===== src/rtl/data_mem_access_if.sv =====
// data_mem_access_if: CPU-side request/response handshake for the data memory access unit
interface data_mem_access_if;
    logic        req_valid;
    logic        req_ready;
    logic        req_we;
    logic [31:0] req_addr;
    logic [31:0] req_wdata;
    logic [2:0]  req_funct3;
    logic        rsp_valid;
    logic [31:0] rsp_rdata;
    logic        rsp_err;
    modport master (
        output req_valid, req_we, req_addr, req_wdata, req_funct3,
        input  req_ready, rsp_valid, rsp_rdata, rsp_err
    );
    modport slave (
        input  req_valid, req_we, req_addr, req_wdata, req_funct3,
        output req_ready, rsp_valid, rsp_rdata, rsp_err
    );
endinterface


===== src/rtl/data_mem_access.sv =====
// data_mem_access: byte/half/word load-store unit over a one-cycle-latency word memory, sub-word stores by read-modify-write
module data_mem_access #(
    parameter int ADDR_W = 14,
    parameter int DATA_W = 32
) (
    input  logic                 clk,
    input  logic                 rst,
    data_mem_access_if.slave     bus,
    output logic [ADDR_W-1:0]    mem_addr,
    output logic                 mem_we,
    output logic [DATA_W-1:0]    mem_wdata,
    input  logic [DATA_W-1:0]    mem_rdata
);
    typedef enum logic [2:0] {IDLE, RD, DATA, WR, RESP} state_t;
    state_t state;
    logic              we_q;
    logic [2:0]        f3_q;
    logic [1:0]        off_q;
    logic [DATA_W-1:0] wdata_q;
    logic              req_err;
    logic [4:0]        sh;
    logic [DATA_W-1:0] mask, merged, ld_data;
    logic [7:0]        byte_sel;
    logic [15:0]       half_sel;
    always_comb begin
        req_err  = bus.req_funct3 == 3'b011 || bus.req_funct3[2:1] == 2'b11 ||
                   (bus.req_we && bus.req_funct3[2]) ||
                   (bus.req_funct3[1:0] == 2'b01 && bus.req_addr[0]) ||
                   (bus.req_funct3 == 3'b010 && bus.req_addr[1:0] != 2'b00);
        sh       = f3_q[0] ? {off_q[1], 4'b0000} : {off_q, 3'b000};
        mask     = (f3_q[0] ? 32'h0000_FFFF : 32'h0000_00FF) << sh;
        merged   = (mem_rdata & ~mask) | ((wdata_q << sh) & mask);
        byte_sel = 8'(mem_rdata >> {off_q, 3'b000});
        half_sel = off_q[1] ? mem_rdata[31:16] : mem_rdata[15:0];
        ld_data  = f3_q[1:0] == 2'b00 ? {{24{~f3_q[2] & byte_sel[7]}}, byte_sel} :
                   f3_q[1:0] == 2'b01 ? {{16{~f3_q[2] & half_sel[15]}}, half_sel} : mem_rdata;
    end
    always_ff @(posedge clk) begin
        if (rst) begin
            state         <= IDLE;
            bus.req_ready <= 1'b1;
            bus.rsp_valid <= 1'b0;
            bus.rsp_err   <= 1'b0;
            bus.rsp_rdata <= '0;
            mem_addr      <= '0;
            mem_we        <= 1'b0;
            mem_wdata     <= '0;
            we_q          <= 1'b0;
            f3_q          <= '0;
            off_q         <= '0;
            wdata_q       <= '0;
        end else begin
            case (state)
                IDLE: if (bus.req_valid) begin
                    we_q          <= bus.req_we;
                    f3_q          <= bus.req_funct3;
                    off_q         <= bus.req_addr[1:0];
                    wdata_q       <= bus.req_wdata;
                    mem_addr      <= bus.req_addr[ADDR_W+1:2];
                    bus.req_ready <= 1'b0;
                    if (req_err) begin
                        state         <= RESP;
                        bus.rsp_valid <= 1'b1;
                        bus.rsp_err   <= 1'b1;
                        bus.rsp_rdata <= '0;
                    end else if (bus.req_we && bus.req_funct3 == 3'b010) begin
                        state     <= WR;
                        mem_we    <= 1'b1;
                        mem_wdata <= bus.req_wdata;
                    end else begin
                        state <= RD;
                    end
                end
                RD: state <= DATA;
                DATA: if (we_q) begin
                    state     <= WR;
                    mem_we    <= 1'b1;
                    mem_wdata <= merged;
                end else begin
                    state         <= RESP;
                    bus.rsp_valid <= 1'b1;
                    bus.rsp_err   <= 1'b0;
                    bus.rsp_rdata <= ld_data;
                end
                WR: begin
                    state         <= RESP;
                    mem_we        <= 1'b0;
                    bus.rsp_valid <= 1'b1;
                    bus.rsp_err   <= 1'b0;
                    bus.rsp_rdata <= '0;
                end
                default: begin
                    state         <= IDLE;
                    bus.rsp_valid <= 1'b0;
                    bus.req_ready <= 1'b1;
                end
            endcase
        end
    end
endmodule

===== src/flat_wrapper.sv =====
// flat-port wrapper written by rule: the top's interface ports become plain ports
module data_mem_access_flat 
#(
    parameter int ADDR_W = 14,
    parameter int DATA_W = 32
)
  (clk, rst, mem_addr, mem_we, mem_wdata, mem_rdata, bus_req_valid, bus_req_we, bus_req_addr, bus_req_wdata, bus_req_funct3, bus_req_ready, bus_rsp_valid, bus_rsp_rdata, bus_rsp_err);
  data_mem_access_if bus_i ();
  input  logic clk;
  input  logic rst;
  output logic [ADDR_W-1:0] mem_addr;
  output logic mem_we;
  output logic [DATA_W-1:0] mem_wdata;
  input  logic [DATA_W-1:0] mem_rdata;
  input wire logic [$bits(bus_i.req_valid)-1:0] bus_req_valid;
  input wire logic [$bits(bus_i.req_we)-1:0] bus_req_we;
  input wire logic [$bits(bus_i.req_addr)-1:0] bus_req_addr;
  input wire logic [$bits(bus_i.req_wdata)-1:0] bus_req_wdata;
  input wire logic [$bits(bus_i.req_funct3)-1:0] bus_req_funct3;
  output wire logic [$bits(bus_i.req_ready)-1:0] bus_req_ready;
  output wire logic [$bits(bus_i.rsp_valid)-1:0] bus_rsp_valid;
  output wire logic [$bits(bus_i.rsp_rdata)-1:0] bus_rsp_rdata;
  output wire logic [$bits(bus_i.rsp_err)-1:0] bus_rsp_err;
  assign bus_i.req_valid = bus_req_valid;
  assign bus_i.req_we = bus_req_we;
  assign bus_i.req_addr = bus_req_addr;
  assign bus_i.req_wdata = bus_req_wdata;
  assign bus_i.req_funct3 = bus_req_funct3;
  assign bus_req_ready = bus_i.req_ready;
  assign bus_rsp_valid = bus_i.rsp_valid;
  assign bus_rsp_rdata = bus_i.rsp_rdata;
  assign bus_rsp_err = bus_i.rsp_err;
  data_mem_access #(.ADDR_W(ADDR_W), .DATA_W(DATA_W)) u_core (.clk(clk), .rst(rst), .bus(bus_i), .mem_addr(mem_addr), .mem_we(mem_we), .mem_wdata(mem_wdata), .mem_rdata(mem_rdata));
endmodule

===== config.mk =====
export PLATFORM = asap7
export DESIGN_NAME = data_mem_access_flat
export DESIGN_NICKNAME = d
export VERILOG_FILES = /design/src/rtl/data_mem_access_if.sv /design/src/rtl/data_mem_access.sv /design/src/flat_wrapper.sv
export SDC_FILE = /design/constraint.sdc
export NUM_CORES = 1
export LEC_CHECK = 0
export ABC_AREA = 1
export BUFFER_PORTS_ARGS = -buffer_cell BUFx4_ASAP7_75t_R
export CAP_MARGIN = 20
export CORE_MARGIN = 1
export CORE_UTILIZATION = 35
export CORNER = TC
export CTS_BUF_LIST = BUFx4_ASAP7_75t_R BUFx8_ASAP7_75t_R
export DETAILED_ROUTE_END_ITERATION = 10
export HOLD_SLACK_MARGIN = 6.0
export PLACE_DENSITY = 0.67
export SKIP_CTS_REPAIR_TIMING = 1
export SYNTH_ARGS = -nofsm -noshare
export SYNTH_HDL_FRONTEND = slang
export SYNTH_SLANG_ARGS = --single-unit

===== constraint.sdc =====
# times in ps, capacitances in fF
create_clock -name clk -period 395 [get_ports clk]
set_clock_uncertainty 10 [all_clocks]
set_input_delay 59.25 -clock clk [delete_from_list [all_inputs] [get_ports clk]]
set_output_delay 59.25 -clock clk [all_outputs]
set_load 2 [all_outputs]

==> results of run 1 <==
==> logic make-up after synthesis <==
logic type / synth area share
AOI/OAI and AO/OA: 0.3750
buffers and inverters: 0.1070
and+or+nand+nor: 0.2177
DFF: 0.3002
==> flip-flops by register name, indices dropped and copies added (netlist names) <==
| name | cells |
|---|---|
| u_core.bus.rsp_rdata | 32 |
| u_core.mem_addr | 14 |
| u_core.f3_q | 3 |
| u_core.bus.req_ready | 1 |
| u_core.mem_we | 1 |
| u_core.state | 3 |
| u_core.we_q | 1 |
| u_core.wdata_q | 16 |
| u_core.off_q | 2 |
| u_core.bus.rsp_err | 1 |
| u_core.mem_wdata | 32 |
| u_core.bus.rsp_valid | 1 |
==> worst paths after layout <==
| path | endpoint | startpoint | slack [ps] |
|---|---|---|---|
| worst max-delay path | u_core.bus.rsp_rdata[5] | u_core.state[2] | 59 |
| worst min-delay path | u_core.mem_addr[3] | bus_req_addr[5] | 12 |
| worst max register to register | u_core.bus.rsp_rdata[5] | u_core.state[2] | 59 |
| worst min register to register | u_core.bus.rsp_err | u_core.bus.rsp_err | 42 |
==> layer usage <==
metal | track usage | up-vias | routed length [um]
M1 | - | 3098 | -
M2 | 0.1948 | 4044 | 982
M3 | 0.1478 | 378 | 1082
M4 | 0.03353 | 112 | 251
M5 | 0.03617 | 2 | 155
M6 | 0 | 0 | 0
M7 | 0 | - | 0
==> worst max-delay path: stages (launching register included) <==
cell and delay, ps:
DFFHQNx1 84, NAND2x2 25, NOR2x2 27, NAND2x1 34, NAND2x2 58, BUFx6f 44, OAI21x1 15, AOI21x1 15
==> power by group through the flow <==
stage                     combinational [mW]  clock, mW  sequential (mW)
after detailed placement               0.363          0            0.398
final                                  0.363      0.179            0.383
after CTS                              0.364      0.183            0.384
after global routing                   0.381      0.192            0.385
after global placement                 0.362          0            0.398
after floorplan                        0.292          0            0.392
==> cell type report <==
| type | count | area, um2 |
|---|---|---|
| Tap cell | 126 | 3.674 |
| Clock buffer | 10 | 1.094 |
| Clock inverter | 6 | 0.7873 |
| Multi-Input combinational cell | 573 | 61.60 |
| Sequential cell | 107 | 31.20 |
| Fill cell | 1529 | 168.5 |
| Inverter | 120 | 5.322 |
| Timing Repair Buffer | 196 | 19.87 |
==> layout by cell type, fill, tap and decap left out <==
cell type / instances
BUFx8: 1
BUFx4: 177
BUFx10: 1
INVx1: 115
OAI21x1: 166
INVx5: 1
OR2x2: 1
DFFHQNx1: 107
NOR2x2: 32
AOI21x1: 64
NAND3x2: 1
OAI22x1: 8
NAND3x1: 3
BUFx6f: 4
AO21x1: 46
CKINVDCx5p33: 1
NAND2x2: 2
AND3x1: 1
OR3x1: 2
INVx6: 2
OA21x2: 15
OA211x2: 36
AND2x2: 38
NOR2x1: 62
INVx3: 1
INVx2: 6
NAND2x1: 88
BUFx2: 5
AOI211x1: 7
BUFx3: 18
AND4x1: 1
==> through the flow <==
stage               area (um2)  hold slack [ps]
floorplan                103.9            41.37
detailed placement       121.3            43.55
finish                   123.6            12.33
global placement         121.3            43.27
CTS                      123.2            8.617
global route             123.6            6.088
==> metrics.cfg, run 1 <==
[outcome]
status=finished clean

[sta]
period_minus_slack_ps=335.9
clock.fmax_ghz=2.977
setup_ws_ps=59.09
drv_slew=0
rsz0062_at_grt=no
tightest_slew_ps=164.0
relSlewSlack=0.4874
fin_crit_sh=0.8504
hold_violations=0
tns_ps=0
setup_viol=0

[clock_tree]
root_buffer=BUFx4
cts_tree=done
clk_path_buf_depth=2
clock-sinks=107
path_clk_slew_ps=33
cts_buffers=9
insertion_delay_ps=72
ctsHtreeMaxLevel=3

[detailed_routing]
drtIter0Drc=172
route.detailed.wl_per_inst_um=2.172
drc=0
drt-total-wl_mm=2.472
antenna_left=0
via_per_inst=6.708
vias=7634
firstDrtPassIters=4

[place]
place_ws_ps=66.01
gp_congestion=0.6139
place_inst=1117
dp_hpwl_mm=1.974
port_buffers=168

[floorplan]
std_cell_rows=63
die_y_um=19.23
die_w_um=19.23
ios=185
die_area_um2=369.8
fp.coreArea_um2=292.1
start_util=0.3558

[power_and_ir_drop]
clockPowerShare=0.193
finalPower_mw=0.9249
swShare=0.3836
p_comb_frac=0.392
cellInternalPower_mw=0.5700
power.density_nw_per_um2=7486
ir_worst_vdd_mv=2.011
pwr-share-seq=0.415
p_leak_nw=111.2
net-switching-power_mw=0.3548

[synthesis]
synth_top_area_cell=DFFHQNx1
yosys_warnings=1
synth_ff_type=DFFHQNx1
synthArstFlopShare=0
synthTopCellsByCount=OAI21x1 (166), INVx1 (117), DFFHQNx1 (107)
synth_top_cell_area_share=0.3002
yosys.cell_types.count=27
synth.area.top_cells=DFFHQNx1 (30%), OAI21x1 (19%), NAND2x1 (7.4%), AOI21x1 (7.2%), NOR2x1 (5.2%)
ys_seq_area_frac=0.3002
synthCells=865
synth_most_common_cell=OAI21x1
syn_area_um2=103.9
ys_seq_elements=107
synth.avg_cell_area_um2=0.1201
synth_nets=968

[critical_path]
crit_required_ps=442
path_class=reg -> reg
worstSetupEndpointType=register
cp_max_fo=16
reg2reg_depth=7
worst_setup_path_start_kind=register
cp_data_arrival_time_ps=382

[worst_hold_path]
hold_class=in -> reg
min_path_cells=2

[global_routing]
grt_start_max_net_pins=54
grt_pass1_vias=7243
grt_pass1_wl_mm=3.836
overflow=0
grt.total_usage=0.08350

[final_layout]
fin_nets=1110
area_growth_pct=18.88
layout-drive-gt1-share=0.3379
final_util=0.4230
finalNonFillerCells=1138
antenna_cells=0

[run]
maxCapViolations=0

(Power assumes the default switching activity.)
==> inputs of run 2 (changes only) <==
--- a/config.mk
+++ b/config.mk
@@ -8,10 +8,10 @@
 export ABC_AREA = 1
 export BUFFER_PORTS_ARGS = -buffer_cell BUFx4_ASAP7_75t_R
 export CAP_MARGIN = 20
-export CORE_MARGIN = 1
+export CORE_MARGIN = 3
 export CORE_UTILIZATION = 35
 export CORNER = TC
-export CTS_BUF_LIST = BUFx4_ASAP7_75t_R BUFx8_ASAP7_75t_R
+export CTS_BUF_LIST = BUFx4_ASAP7_75t_R
 export DETAILED_ROUTE_END_ITERATION = 10
 export HOLD_SLACK_MARGIN = 6.0
 export PLACE_DENSITY = 0.67
==> metrics.cfg, run 2 (synthesis gave the netlist of run 1 again) <==
[final_layout]
reg_top3=u_core.bus.rsp_rdata x32, u_core.mem_wdata x32, u_core.wdata_q x16
antenna_cells=0  ; unchanged
layout_common_cells=BUFx4 (178), OAI21x1 (166), INVx1 (115)
area_growth_pct=19.09
layout_commonest_cell=BUFx4
nFillCells=1516  ; -0.85%
final_util=0.4306  ; +0.007583
fin_nets=1111  ; +0.090%
layout-drive-gt1-share=0.3386  ; +0.0006536

[critical_path]
crit_required_ps=449  ; +8 ps
cp_data_arrival_time_ps=395  ; +12 ps
cp_max_fo=24  ; +8
worst_setup_path_start_kind=register
worstSetupEndpointType=register
path_class=reg -> reg

[global_routing]
grt_pass1_vias=7095  ; -2.0%
busiest_layer=M2
grtUsagem3=0.1060  ; -0.04182
grt_start_max_net_pins=55  ; +1.9%
overflow=0  ; unchanged
grt_pass1_wl_mm=4.143  ; +8.0%
use_m2=0.1369  ; -0.05796
grt.total_usage=0.06243  ; -0.02106
use_m4=0.03889  ; +0.005365

[run]
maxCapViolations=0  ; unchanged

[sta]
setup_ws_ps=54.49  ; -4.603 ps
tns_ps=0  ; unchanged
clock.fmax_ghz=2.937  ; -1.4%
drv_slew=0  ; unchanged
hold_violations=0  ; unchanged
setup_viol=0  ; unchanged
rsz0062_at_grt=no
tightest_slew_ps=180.2  ; +16.12 ps
fin_crit_sh=0.8621  ; +0.01165
relSlewSlack=0.4370  ; -0.05036
period_minus_slack_ps=340.5  ; +4.603 ps

[place]
dp_hpwl_mm=2.303  ; +17%
port_buffers=168  ; unchanged
place_ws_ps=65.28  ; -0.7340 ps
gp_congestion=0.5872  ; -4.3%

[detailed_routing]
firstDrtPassIters=4  ; unchanged
drtIter0Drc=130  ; -24%
antenna_left=0  ; unchanged
vias=7790  ; +2.0%
drc=0  ; unchanged
route.detailed.wl_per_inst_um=2.473  ; +14%
drt-total-wl_mm=2.812  ; +14%
via_per_inst=6.851  ; +2.1%

[floorplan]
ios=185  ; unchanged
std_cell_rows=62  ; -1.6%
die_y_um=23.23  ; +21%
die_area_um2=539.7  ; +46%
fp.coreArea_um2=287.5  ; -1.6%
die_w_um=23.23  ; +21%
start_util=0.3615  ; +0.005739

[clock_tree]
ctsHtreeMaxLevel=3  ; unchanged
cts_buffers=9  ; unchanged
clock-sinks=107  ; unchanged
root_buffer=BUFx4
insertion_delay_ps=72  ; about the same
path_clk_slew_ps=37  ; +4 ps
cts_tree=done
clk_path_buf_depth=2  ; unchanged

[worst_hold_path]
hold_class=in -> reg

[outcome]
status=finished clean

[power_and_ir_drop]
ir_worst_vdd_mv=1.714  ; -15%
p_leak_nw=111.5  ; +0.34%
power.density_nw_per_um2=7531  ; +0.60%

## run 2: final timing paths
path / to / cells past startpoint / start / slack (ps)
max: u_core.bus.rsp_rdata[12] / 7 / u_core.state[2] / 54
min: u_core.mem_addr[3] / 2 / bus_req_addr[5] / 12
max reg2reg: u_core.bus.rsp_rdata[12] / 7 / u_core.state[2] / 54
min reg2reg: u_core.bus.rsp_err / 1 / u_core.bus.rsp_err / 42
## run 2: metrics by stage
stage               cell area, um2  cells  hold WS, ps  power (mW)
floorplan                    103.9    865        41.37      0.6843
global placement             121.2   1112        43.11      0.7627
detailed placement           121.2   1112        43.88      0.7645
CTS                          123.1   1128        7.835      0.9370
global route                 123.8   1137        7.207      0.9639
finish                       123.8   1137        11.75      0.9321
## run 2: area by class of cell
cell class / count / area, um2 / area share
Clock buffer: 10 / 1.021 / 0.008246
Clock inverter: 6 / 0.8748 / 0.007068
Inverter: 120 / 5.322 / 0.04300
Multi-Input combinational cell: 573 / 61.60 / 0.4977
Sequential cell: 107 / 31.20 / 0.2521
Tap cell: 124 / 3.616 / 0.02921
Timing Repair Buffer: 197 / 20.14 / 0.1627
## run 2: worst max-delay path, cell delays in order, from the launching register on
cell,delay [ps]
DFFHQNx1,83
NAND2x2,37
NOR2x2,28
NAND2x1,42
NAND2x2,37
BUFx10,44
OAI21x1,23
AOI21x1,12
## run 2: where the power goes
group	switching [mW]	total (mW)	internal, mW
registers	0.0234	0.384	0.360
clock network	0.126	0.183	0.0574
logic	0.213	0.365	0.152
## run 2: routing by layer
metal / routed length, um / part of all wire / up-vias
M1: - / - / 3100
M2: 1100 / 0.39 / 4213
M3: 1152 / 0.41 / 387
M4: 386 / 0.14 / 88
M5: 172 / 0.061 / 2
M6: 0 / 0 / 0
M7: 0 / 0 / -
==> inputs of run 3 (changes only) <==
--- a/config.mk
+++ b/config.mk
@@ -9,12 +9,12 @@
 export BUFFER_PORTS_ARGS = -buffer_cell BUFx4_ASAP7_75t_R
 export CAP_MARGIN = 20
 export CORE_MARGIN = 3
-export CORE_UTILIZATION = 35
+export CORE_UTILIZATION = 57
 export CORNER = TC
 export CTS_BUF_LIST = BUFx4_ASAP7_75t_R
 export DETAILED_ROUTE_END_ITERATION = 10
 export HOLD_SLACK_MARGIN = 6.0
-export PLACE_DENSITY = 0.67
+export PLACE_DENSITY = 0.94
 export SKIP_CTS_REPAIR_TIMING = 1
 export SYNTH_ARGS = -nofsm -noshare
 export SYNTH_HDL_FRONTEND = slang
==> metrics.cfg, run 3 (synthesis gave the netlist of run 1 again) <==
[outcome]
status=finished clean

[detailed_routing]
route.detailed.wl_per_inst_um=2.304  ; -6.8%
drc=0  ; unchanged
wirelength_m2_um=833  ; -24%
via_per_inst=7.001  ; +2.2%
drt-total-wl_mm=2.544  ; -9.5%
firstDrtPassIters=4  ; unchanged
wl_m3_mm=1.105  ; -4.1%
wl_m4_um=407  ; +5.4%
drtIter0Drc=229  ; +76%
vias=7729  ; -0.78%
antenna_left=0  ; unchanged

[global_routing]
use_m2=0.1582  ; +0.02127
grt_pass1_vias=7129  ; +0.48%
busiest_layer=M2
use_m4=0.04871  ; +0.009818
grtUsagem3=0.1434  ; +0.03743
grt_pass1_wl_mm=3.854  ; -7.0%
grt_start_max_net_pins=65  ; +18%
overflow=0  ; unchanged
grt.total_usage=0.07958  ; +0.01715

[sta]
setup_viol=0  ; unchanged
tns_ps=0  ; unchanged
rsz0062_at_grt=no
clock.fmax_ghz=3.077  ; +4.8%
drv_slew=0  ; unchanged
tightest_slew_ps=166.3  ; -13.83 ps
setup_ws_ps=69.99  ; +15.51 ps
period_minus_slack_ps=325.0  ; -15.51 ps
relSlewSlack=0.4802  ; +0.04321
hold_violations=0  ; unchanged
fin_crit_sh=0.8228  ; -0.03926

[clock_tree]
clock-sinks=107  ; unchanged
ctsHtreeMaxLevel=3  ; unchanged
insertion_delay_ps=68  ; -3 ps
root_buffer=BUFx4
clk_path_buf_depth=2  ; unchanged
cts_buffers=9  ; unchanged
path_clk_slew_ps=31  ; -6 ps
cts_tree=done

[floorplan]
die_area_um2=380.3  ; -30%
start_util=0.5842  ; +0.2227
die_w_um=19.50  ; -16%
std_cell_rows=49  ; -21%
fp.coreArea_um2=177.9  ; -38%
die_y_um=19.50  ; -16%
ios=185  ; unchanged

[power_and_ir_drop]
finalPower_mw=0.9035  ; -3.1%
power.density_nw_per_um2=7418  ; -1.5%
p_leak_nw=110.2  ; -1.2%
ir_worst_vdd_mv=2.384  ; +39%

[final_layout]
reg_top3=u_core.bus.rsp_rdata x32, u_core.mem_wdata x32, u_core.wdata_q x16
layout-drive-gt1-share=0.3340  ; -0.004602
layout_common_cells=BUFx4 (177), OAI21x1 (166), INVx1 (115)
antenna_cells=0  ; unchanged
nFillCells=920  ; -39%
area_growth_pct=17.19
layout_commonest_cell=BUFx4
fin_nets=1104  ; -0.63%
finalNonFillerCells=1104  ; -2.9%
final_util=0.6846  ; +0.2541

[critical_path]
cp_top_family=buffers and inverters
cp_slowest_cell=DFFHQNx1
path_class=reg -> reg
cp_slowest_stage_delay_ps=82  ; about the same
worstSetupEndpointType=register
worst_setup_path_start_kind=register
crit_required_ps=438  ; -11 ps
worstPathCellList=INVx2 > AND4x1 > BUFx3 > OAI21x1 > AOI21x1
worstPathBufferInverterCount=2  ; +1
cp_max_fo=34  ; +42%
cp_data_arrival_time_ps=368  ; -27 ps

[place]
place_inst=1088  ; -2.2%
port_buffers=168  ; unchanged
dp_hpwl_mm=2.128  ; -7.6%
gp_congestion=0.5822  ; -0.85%
place_ws_ps=70.60  ; +5.320 ps

[worst_hold_path]
hold_class=in -> reg

[run]
maxCapViolations=0  ; unchanged

[run 3: changes by cell type in the layout (fill, tap and decap cells not counted), moves of 2 or more]
cell,before,now
INVx5,2,0
INVx2,5,8
INVx3,0,2
INVx6,3,1
BUFx2,9,0
BUFx6f,6,3
BUFx3,12,18
[run 3: layer usage]
layer | up-vias | part of all wire
M5 | 0 | 0.078
M3 | 494 | 0.43
M2 | 4051 | 0.33
M6 | 0 | 0
M1 | 3086 | -
M4 | 98 | 0.16
M7 | - | 0
[run 3: report_power, final]
part | switching, mW | internal (mW) | total (mW)
registers | 0.0233 | 0.361 | 0.384
clock network | 0.110 | 0.0486 | 0.159
logic | 0.211 | 0.149 | 0.361
total | 0.345 | 0.558 | 0.903
[run 3: worst register-to-register path: stages, from the launching register on]
cell and delay (ps):
DFFHQNx1 82, INVx2 26, AND4x1 43, BUFx3 73, OAI21x1 61, AOI21x1 17
[run 3: path summary, 6_finish.rpt]
check                                     start                       to  slack [ps]  cells past startpoint
worst min register to register    u_core.mem_we            u_core.mem_we          43                      1
worst min-delay path            bus_req_addr[2]       u_core.mem_addr[0]          16                      2
worst max register to register  u_core.state[1]  u_core.bus.rsp_rdata[0]          70                      5
worst max-delay path            u_core.state[1]  u_core.bus.rsp_rdata[0]          70                      5
[run 3: final cells by class]
type / count / area (um2) / share of cell area
clock buffer: 9 / 0.9185 / 0.007542
clock inverter: 7 / 0.5249 / 0.004310
inverter: 120 / 5.322 / 0.04370
multi-input combinational: 573 / 61.60 / 0.5058
sequential: 107 / 31.20 / 0.2562
tap: 98 / 2.858 / 0.02346
timing repair buffer: 190 / 19.36 / 0.1590
[run 3: metrics by stage]
| step | hold WS (ps) | cell area [um2] |
|---|---|---|
| 2_1_floorplan | 41.37 | 103.9 |
| 3_3_place_gp | 43.13 | 120.3 |
| 3_5_place_dp | 44.06 | 120.3 |
| 4_1_cts | 13.88 | 121.8 |
| 5_1_grt | 9.821 | 121.8 |
| 6_report | 15.83 | 121.8 |
